==> config.mk <==
export PLATFORM = asap7
export DESIGN_NAME = instruction_fetch_unit_flat
export DESIGN_NICKNAME = d
export VERILOG_FILES = /design/src/rtl/instruction_fetch_unit_if.sv /design/src/rtl/instruction_fetch_unit.sv /design/src/flat_wrapper.sv
export SDC_FILE = /design/constraint.sdc
export NUM_CORES = 1
export LEC_CHECK = 0
export BUFFER_PORTS_ARGS = -buffer_cell BUFx2_ASAP7_75t_R
export CORE_ASPECT_RATIO = 0.8
export CORE_MARGIN = 1
export CORE_UTILIZATION = 57
export CORNER = WC
export CTS_CLUSTER_DIAMETER = 40
export DETAILED_ROUTE_END_ITERATION = 8
export HOLD_SLACK_MARGIN = 3.0
export PLACE_DENSITY = 0.87
export SYNTH_ARGS = -nofsm -noshare
export SYNTH_HDL_FRONTEND = slang
export SYNTH_SLANG_ARGS = --single-unit
==> constraint.sdc <==
# times in ps, capacitances in fF
create_clock -name clk -period 1662 [get_ports clk]
set_input_delay 83.1 -clock clk [delete_from_list [all_inputs] [get_ports clk]]
set_output_delay 83.1 -clock clk [all_outputs]
set_load 5 [all_outputs]
==> src/rtl/instruction_fetch_unit_if.sv <==
// rtl/instruction_fetch_unit_if.sv - fetch-stage bus: hazard controls, redirects, imem port and IF/ID outputs
interface instruction_fetch_unit_if;
  logic        stall;
  logic        flush;
  logic        branch_taken;
  logic [31:0] branch_target;
  logic        jump;
  logic [31:0] jump_target;
  logic [31:0] imem_address;
  logic [31:0] imem_instruction;
  logic [31:0] pc;
  logic [31:0] if_id_instruction;
  logic [31:0] if_id_pc_plus4;
  logic        if_id_valid;
  logic        fetch_fault;
  logic [31:0] fetch_count;

  modport master (
    input  stall, flush, branch_taken, branch_target, jump, jump_target, imem_instruction,
    output imem_address, pc, if_id_instruction, if_id_pc_plus4, if_id_valid, fetch_fault,
           fetch_count
  );

  modport slave (
    output stall, flush, branch_taken, branch_target, jump, jump_target, imem_instruction,
    input  imem_address, pc, if_id_instruction, if_id_pc_plus4, if_id_valid, fetch_fault,
           fetch_count
  );
endinterface

==> src/rtl/instruction_fetch_unit.sv <==
// rtl/instruction_fetch_unit.sv - fetch stage: program counter, IF/ID register and retired-fetch counter
module instruction_fetch_unit #(
  parameter logic [31:0] RESET_PC   = 32'h0000_0000,
  parameter int unsigned IMEM_WORDS = 174
) (
  input logic                      clk,
  input logic                      rst,
  instruction_fetch_unit_if.master bus
);
  localparam logic [31:0] IMEM_LIMIT = 32'(IMEM_WORDS);

  logic [31:0] pc_q;
  logic [31:0] pc_plus4;
  logic [31:0] branch_pc;
  logic [31:0] jump_pc;
  logic        redirect;
  logic        fault;
  logic [31:0] ins_q;
  logic [31:0] p4_q;
  logic        valid_q;
  logic        fault_q;
  logic [31:0] count_q;

  assign pc_plus4  = pc_q + 32'd4;
  assign branch_pc = bus.branch_target & ~32'h3;
  assign jump_pc   = bus.jump_target & ~32'h3;
  assign redirect  = bus.branch_taken | bus.jump;
  assign fault     = {2'b00, pc_q[31:2]} >= IMEM_LIMIT;

  // Branch outranks jump: it belongs to the older instruction in the pipe.
  always_ff @(posedge clk or posedge rst) begin
    if (rst) begin
      pc_q <= RESET_PC;
    end else if (bus.branch_taken) begin
      pc_q <= branch_pc;
    end else if (bus.jump) begin
      pc_q <= jump_pc;
    end else if (!bus.stall) begin
      pc_q <= pc_plus4;
    end
  end

  always_ff @(posedge clk or posedge rst) begin
    if (rst) begin
      ins_q   <= 32'h0;
      p4_q    <= 32'h0;
      valid_q <= 1'b0;
      fault_q <= 1'b0;
      count_q <= 32'h0;
    end else if (bus.flush || redirect) begin
      ins_q   <= 32'h0;
      p4_q    <= 32'h0;
      valid_q <= 1'b0;
      fault_q <= 1'b0;
    end else if (!bus.stall) begin
      if (fault) begin
        ins_q   <= 32'h0;
        p4_q    <= pc_plus4;
        valid_q <= 1'b0;
        fault_q <= 1'b1;
      end else begin
        ins_q   <= bus.imem_instruction;
        p4_q    <= pc_plus4;
        valid_q <= 1'b1;
        fault_q <= 1'b0;
        count_q <= count_q + 32'd1;
      end
    end
  end

  assign bus.pc                = pc_q;
  assign bus.imem_address      = {pc_q[31:2], 2'b00};
  assign bus.if_id_instruction = ins_q;
  assign bus.if_id_pc_plus4    = p4_q;
  assign bus.if_id_valid       = valid_q;
  assign bus.fetch_fault       = fault_q;
  assign bus.fetch_count       = count_q;
endmodule

==> src/flat_wrapper.sv <==
// flat-port wrapper written by rule: the top's interface ports become plain ports
module instruction_fetch_unit_flat 
#(
  parameter logic [31:0] RESET_PC   = 32'h0000_0000,
  parameter int unsigned IMEM_WORDS = 174
)
  (clk, rst, bus_stall, bus_flush, bus_branch_taken, bus_branch_target, bus_jump, bus_jump_target, bus_imem_instruction, bus_imem_address, bus_pc, bus_if_id_instruction, bus_if_id_pc_plus4, bus_if_id_valid, bus_fetch_fault, bus_fetch_count);
  instruction_fetch_unit_if bus_i ();
  input logic clk;
  input logic rst;
  input wire logic [$bits(bus_i.stall)-1:0] bus_stall;
  input wire logic [$bits(bus_i.flush)-1:0] bus_flush;
  input wire logic [$bits(bus_i.branch_taken)-1:0] bus_branch_taken;
  input wire logic [$bits(bus_i.branch_target)-1:0] bus_branch_target;
  input wire logic [$bits(bus_i.jump)-1:0] bus_jump;
  input wire logic [$bits(bus_i.jump_target)-1:0] bus_jump_target;
  input wire logic [$bits(bus_i.imem_instruction)-1:0] bus_imem_instruction;
  output wire logic [$bits(bus_i.imem_address)-1:0] bus_imem_address;
  output wire logic [$bits(bus_i.pc)-1:0] bus_pc;
  output wire logic [$bits(bus_i.if_id_instruction)-1:0] bus_if_id_instruction;
  output wire logic [$bits(bus_i.if_id_pc_plus4)-1:0] bus_if_id_pc_plus4;
  output wire logic [$bits(bus_i.if_id_valid)-1:0] bus_if_id_valid;
  output wire logic [$bits(bus_i.fetch_fault)-1:0] bus_fetch_fault;
  output wire logic [$bits(bus_i.fetch_count)-1:0] bus_fetch_count;
  assign bus_i.stall = bus_stall;
  assign bus_i.flush = bus_flush;
  assign bus_i.branch_taken = bus_branch_taken;
  assign bus_i.branch_target = bus_branch_target;
  assign bus_i.jump = bus_jump;
  assign bus_i.jump_target = bus_jump_target;
  assign bus_i.imem_instruction = bus_imem_instruction;
  assign bus_imem_address = bus_i.imem_address;
  assign bus_pc = bus_i.pc;
  assign bus_if_id_instruction = bus_i.if_id_instruction;
  assign bus_if_id_pc_plus4 = bus_i.if_id_pc_plus4;
  assign bus_if_id_valid = bus_i.if_id_valid;
  assign bus_fetch_fault = bus_i.fetch_fault;
  assign bus_fetch_count = bus_i.fetch_count;
  instruction_fetch_unit #(.RESET_PC(RESET_PC), .IMEM_WORDS(IMEM_WORDS)) u_core (.clk(clk), .rst(rst), .bus(bus_i));
endmodule
==> metrics.txt, run 1 <==
CTS tree done; final net count 1,182; Synth area leader DFFASRHQNx1; # diodes 0; Remaining Overflow, GRT 0; DRT antenna net count 0; Skew-Pair Late Insertion Delay 124 ps; ratio of cells with drive above 1 in the final layout 39.9%; Post-DP HPWL 1890 um; drt initial violations 265; H-tree depth 4; Die Ht 14.1 um; Slew @ Worst Pin 253 ps; Layout area overhead 25.9%; Distinct cells, synth 38; I/O Buffers 253; Clock Tree Buf Depth 2; sequential fraction of the synthesis area 45.6%; proportion of netlist area held by the largest area contributor 45.6%; Routed wire per std cell 2.17 um; Final Cycle Share 36.1%; cell family with most CP delay simple AND/OR/NAND/NOR gates; P_leak 1.31 uW; unrepaired setup endpoints after global routing no; Worst Slack Setup Final 1063 ps; Mapped Area 105 um2; first-pass GRT wire length 3930 um; Max Cap Viol 0; DP Area 123 um2; Ys Warns 1; Total GRT Usage 12.7%; setup TNS 0 ps; crit-path cells OR5x1 -> OR4x1 -> OR3x1 -> OR3x1 -> XNOR2x2 -> OA221x2; Final Setup Violations 0; peak fanout along the critical path 10; post_cts resized 0; FF+latch count, synth 126; Post-Route Skew 8.76 ps; vias in the first global route 7,770; Pwr Density 1270 nW/um2; Row Count 44; worst endpoint required time 1752 ps; Ports 264; Max VDD drop 682 uV; DR vias 8,328; crit path time final 599 ps; dominant cells by area after synthesis DFFASRHQNx1, BUFx2, XNOR2x2; Final Max Slew Viols 0; clock sink count 126; number of CTS-inserted buffers 17; Crit. End Element flip-flop; ys flop type DFFASRHQNx1; Die Width 17.2 um; largest net degree at the start of global routing 79; Mapped Avg Cell Area 0.141 um2; Hold Path Class in -> reg; CP peak stage delay 128 ps; fin area 132 um2; Vias/cell 7.05; RD Place Congestion 0.573; Root Buffer Master BUFx4; Fillers 908; worst path buffer plus inverter count 0; TritonRoute pass-1 iters 4; Core Box Area 180 um2; final wirelength 2570 um; Final Hold Fails 0; Critical-path top delay cell DFFASRHQNx1; Max Fclk 1670 MHz; asr flop ratio synth 100%; Post-CTS Setup Bufs 0; DIE AREA 243 um2; outcome finished clean; cts hold-fix bufs 49; most numerous cell on the critical path OR3x1; WP data arrival 689 ps; Setup CP Type reg -> reg; critical path launch point type flip-flop; slew margin rel. 21.0%; Worst-path clk slew 22 ps; cell count after synthesis 743; pre-CTS setup slack 1029 ps; detailed-route DRC error count 0; Initial Utilization 58.4%
[layout by cell type, fill, tap and decap left out, types with 5 or more instances in the layout]
| cell | count |
|---|---|
| XNOR2x2 | 43 |
| AO32x1 | 44 |
| BUFx2 | 309 |
| BUFx10 | 19 |
| AND2x2 | 9 |
| NAND2x1 | 23 |
| INVx4 | 5 |
| OR3x1 | 40 |
| XNOR2x1 | 5 |
| OAI21x1 | 14 |
| TIEHIx1 | 126 |
| OA211x2 | 17 |
| AO221x1 | 6 |
| AO21x1 | 13 |
| OR5x1 | 10 |
| OAI22x1 | 22 |
| OA21x2 | 5 |
| DFFASRHQNx1 | 126 |
| OR2x2 | 10 |
| INVx1 | 149 |
| NOR2x1 | 9 |
| TIELOx1 | 6 |
| OR4x1 | 28 |
| AOI221x1 | 11 |
[area by class of cell]
cell class	instances	area [um2]	share of cell area, %
clock buffer	22	4.33	3.28
clock inverter	10	1.11	0.839
inverter	151	6.66	5.05
multi-input combinational	342	41.2	31.2
sequential	126	47.8	36.2
tap	88	2.57	1.94
tie	132	5.77	4.37
timing repair buffer	310	22.6	17.1
[synthesized netlist by cell type (5+ instances only)]
cell type,number
AND2x2,9
AO21x1,13
AO221x1,6
AO32x1,44
AOI221x1,11
BUFx2,118
DFFASRHQNx1,126
INVx1,151
NAND2x1,23
NOR2x1,9
OA211x2,17
OA21x2,5
OAI21x1,14
OAI22x1,22
OR2x2,10
OR3x1,40
OR4x1,28
OR5x1,10
XNOR2x1,5
XNOR2x2,43
[path summary, 6_finish.rpt]
path                                                          start                                        to  slack, ps  cells after the start
setup / recovery                       u_core.bus.pc[5]$_DFFE_PP0P_             u_core.bus.pc[29]$_DFFE_PP0P_       1063                      6
hold / removal                                bus_branch_target[25]             u_core.bus.pc[25]$_DFFE_PP0P_         12                      2
hold reg to reg            u_core.bus.if_id_pc_plus4[9]$_DFFE_PP0P_  u_core.bus.if_id_pc_plus4[9]$_DFFE_PP0P_         83                      1
setup reg to reg                       u_core.bus.pc[5]$_DFFE_PP0P_             u_core.bus.pc[29]$_DFFE_PP0P_       1063                      6
max in group asynchronous                                       rst              u_core.bus.pc[4]$_DFFE_PP0P_       1397                      4
min in group asynchronous                                       rst     u_core.bus.fetch_count[3]$_DFFE_PP0P_         29                      3
[where the power goes]
| group | leakage, uW | switching, uW | internal [uW] |
|---|---|---|---|
| combinational | 0.948 | 22.9 | 14.9 |
| clock | 0.103 | 30.4 | 44.6 |
| sequential | 0.261 | 4.66 | 48.9 |
[worst register-to-register path: cells and delay by family, from the launching register on]
kind / cells / stage delay, ps
AOI/OAI and AO/OA: 1 / 31
xor gates and xnor gates: 1 / 47
DFF: 1 / 128
and+or+nand+nor: 4 / 360
[logic make-up after synthesis]
kind of cell    after synthesis  synth area share [%]
compound gates              150                  18.7
xor+xnor                     49                  7.57
other cells                   2                0.0834
flops                       126                  45.6
simple gates                143                  13.1
buf+inv                     273                  15.1
[layer usage]
layer  GRT usage, %  vias up  wire [um]
M4             5.96      155        412
M7                0        -          0
M1                -     2976          -
M6                0        0          0
M2             28.3     4388        818
M5             4.14        0        134
M3             24.3      809       1200
[stage by stage]
step	instances	util [%]	hold WS (ps)	total power, uW
floorplan	873	-	79.5	83.5
global placement	1099	68.5	81.8	91.2
detailed placement	1099	68.5	83.2	91.6
CTS	1180	73.5	3.00	168
global route	1181	73.5	3.66	172
finish	1181	73.5	11.8	168
[flip-flops by register name (all words and copies together), names as in the netlist]
register,cells
u_core.bus.if_id_valid,1
u_core.bus.fetch_fault,1
u_core.bus.if_id_pc_plus4,30
u_core.bus.if_id_instruction,32
u_core.bus.fetch_count,32
u_core.bus.pc,30
(Power assumes the default switching activity.)
==> run 2, diff against run 1 <==
- ABC_AREA: not set -> 1
- CORE_UTILIZATION: 57 -> 55
- PLACE_DENSITY: 0.87 -> 0.82
- clock period: 1662 -> 561 ps (I/O delays scaled with it)
==> metrics.txt, run 2 <==
outcome finished clean; Critical-path top delay cell DFFASRHQNx1; Worst-path clk slew 28 ps; Mapped Area 130 um2; Final Hold Fails 0; Final Max Slew Viols 0; ys flop type DFFASRHQNx1; cell family with most CP delay simple AND/OR/NAND/NOR gates; vias in the first global route 10,200; worst reg2reg setup slack 54 ps; worst endpoint required time 653 ps; clock sink count 126; Remaining Overflow, GRT 0; post-route total power 526 uW; largest net degree at the start of global routing 75; drt initial violations 199; first-pass GRT wire length 5220 um; Distinct cells, synth 40; DIE AREA 303 um2; fin cells 1,596; Die Width 19.2 um; Synth area leader DFFASRHQNx1; Setup CP Type reg -> reg; M2 usage 31.6%; proportion of netlist area held by the largest area contributor 36.6%; final core occ 73.2%; Synth top cells by count INVx1, DFFASRHQNx1, NOR2x1; Ys Warns 1; Layout area overhead 30.1%; dominant cells by area after synthesis DFFASRHQNx1, OAI21x1, NOR2x1; Post-Route Skew 8.64 ps; hold_sp bus_imem_instruction[14]; Max Fclk 1970 MHz; most frequent cells in the layout BUFx2, INVx1, DFFASRHQNx1, TIEHIx1, NOR2x1; number of CTS-inserted buffers 17; M4 Use GR 5.87%; Most Used Layer, Global Route M2; Max VDD drop 1710 uV; Slew @ Worst Pin 242 ps; Total GRT Usage 13.6%; WP data arrival 599 ps; final net count 1,585; M4 WL post-DR 535 um; Post-DP HPWL 2230 um; critical path launch point type flip-flop; final wirelength 3330 um; CP startpoint u_core.bus.pc[2]$_DFFE_PP0P_; M3 GRT Util 26.0%; placed insts 1,325; Root Buffer Master BUFx4; slew margin rel. 24.3%; asr flop ratio synth 100%; setup TNS 0 ps; M3 wire length 1540 um; Skew-Pair Late Insertion Delay 126 ps; most common cell after layout, fill and taps aside BUFx2; peak fanout along the critical path 5; worst flop-to-flop path startpoint u_core.bus.pc[2]$_DFFE_PP0P_; ratio of cells with drive above 1 in the final layout 47.2%; sequential fraction of the synthesis area 36.6%; crit-path cells NOR2x2 -> NAND2x1 -> NOR2x1 -> NAND2x1 -> NOR2x1 -> XOR2x2 -> OAI21x1 -> AOI21x1 -> BUFx2; Final Cycle Share 90.3%; Core Box Area 232 um2; Mapped Avg Cell Area 0.135 um2; Die Ht 15.8 um; Row Count 50; # diodes 0; Clock Tree Buf Depth 2; DRT antenna net count 0; H-tree depth 4; Final Setup Violations 0; hold slack 10.2 ps; Crit. End Element flip-flop; cell count after synthesis 965; DR vias 10,700; Vias/cell 6.72; CP peak stage delay 126 ps; detailed-route DRC error count 0; worst path buffer plus inverter count 1; Pwr Density 3100 nW/um2; unrepaired setup endpoints after global routing no; Ports 264; TritonRoute pass-1 iters 4; P_leak 1.85 uW; Max Cap Viol 0; Initial Utilization 56.2%; length of routed wiring on M2 1130 um; FF+latch count, synth 126; top-count cell post-synth INVx1; Hold Path Class in -> reg; RD Place Congestion 0.580; I/O Buffers 253; CTS tree done; crit path time final 507 ps; Routed wire per std cell 2.09 um
## run 2: cell types whose count changed after synthesis, sizes merged, moves of 16 or more
cell / delta
OA21: +30
AOI21: +49
OR4: -28
XOR2: +43
OAI21: +61
AND2: +17
OR3: -32
OAI22: -18
XNOR2: -48
NAND2: +60
NOR2: +93
OA211: -16
## run 2: power breakdown
group	switching (uW)	total (uW)	leakage (uW)	internal, uW
Combinational	88.0	153	1.49	63.4
Sequential	14.7	156	0.257	141
Clock	105	217	0.0963	113
## run 2: logic make-up (layout without fill, tap and decap cells)
group	after synthesis	count (layout)	synth area share, %
flops	126	126	36.6
other cells	2	132	0.0671
simple gates	260	260	21.0
xor+xnor	44	44	5.47
compound gates	245	245	21.9
buf+inv	288	689	15.0
## run 2: per-layer routing
metal | vias to the layer above | share of wire, %
M2 | 5687 | 34
M3 | 966 | 46
M1 | 3918 | -
M7 | - | 0
M4 | 151 | 16
M6 | 0 | 0
M5 | 0 | 4.0
## run 2: stage by stage
stage          instance area, um2  setup WS (ps)
3_3_place_gp                  146           73.8
6_report                      170           54.2
3_5_place_dp                  146           69.6
4_1_cts                       170           57.3
5_1_grt                       170           38.6
2_1_floorplan                 136            141
## run 2: worst min-delay path, cell delays in order
cell	delay, ps
BUFx2	23
BUFx2	26
BUFx2	26
AO32x1	32
BUFx2	27
## run 2: timing repair
item                                   CTS  global route
hold buffers                           238             1
resized for setup                        0             0
endpoints found under the hold margin  141             7
setup buffers                            0             0
## run 2: worst paths after layout
path | depth (start not counted) | endpoint
setup / recovery | 9 | u_core.bus.pc[29]$_DFFE_PP0P_
min in group asynchronous | 5 | u_core.bus.if_id_instruction[19]$_DFFE_PP0P_
setup reg to reg | 9 | u_core.bus.pc[29]$_DFFE_PP0P_
hold / removal | 5 | u_core.bus.if_id_instruction[14]$_DFFE_PP0P_
max in group asynchronous | 6 | u_core.bus.if_id_pc_plus4[16]$_DFFE_PP0P_
hold reg to reg | 1 | u_core.bus.if_id_pc_plus4[22]$_DFFE_PP0P_
## run 2: cell type report
class                           instances  area, um2
Fill cell                            1052       62.2
Clock inverter                         15       2.64
Inverter                              156       7.44
Timing Repair Buffer                  501       36.7
Multi-Input combinational cell        549       63.0
Tie cell                              132       5.77
Clock buffer                           17       3.37
Sequential cell                       126       47.8
Tap cell                              100       2.92
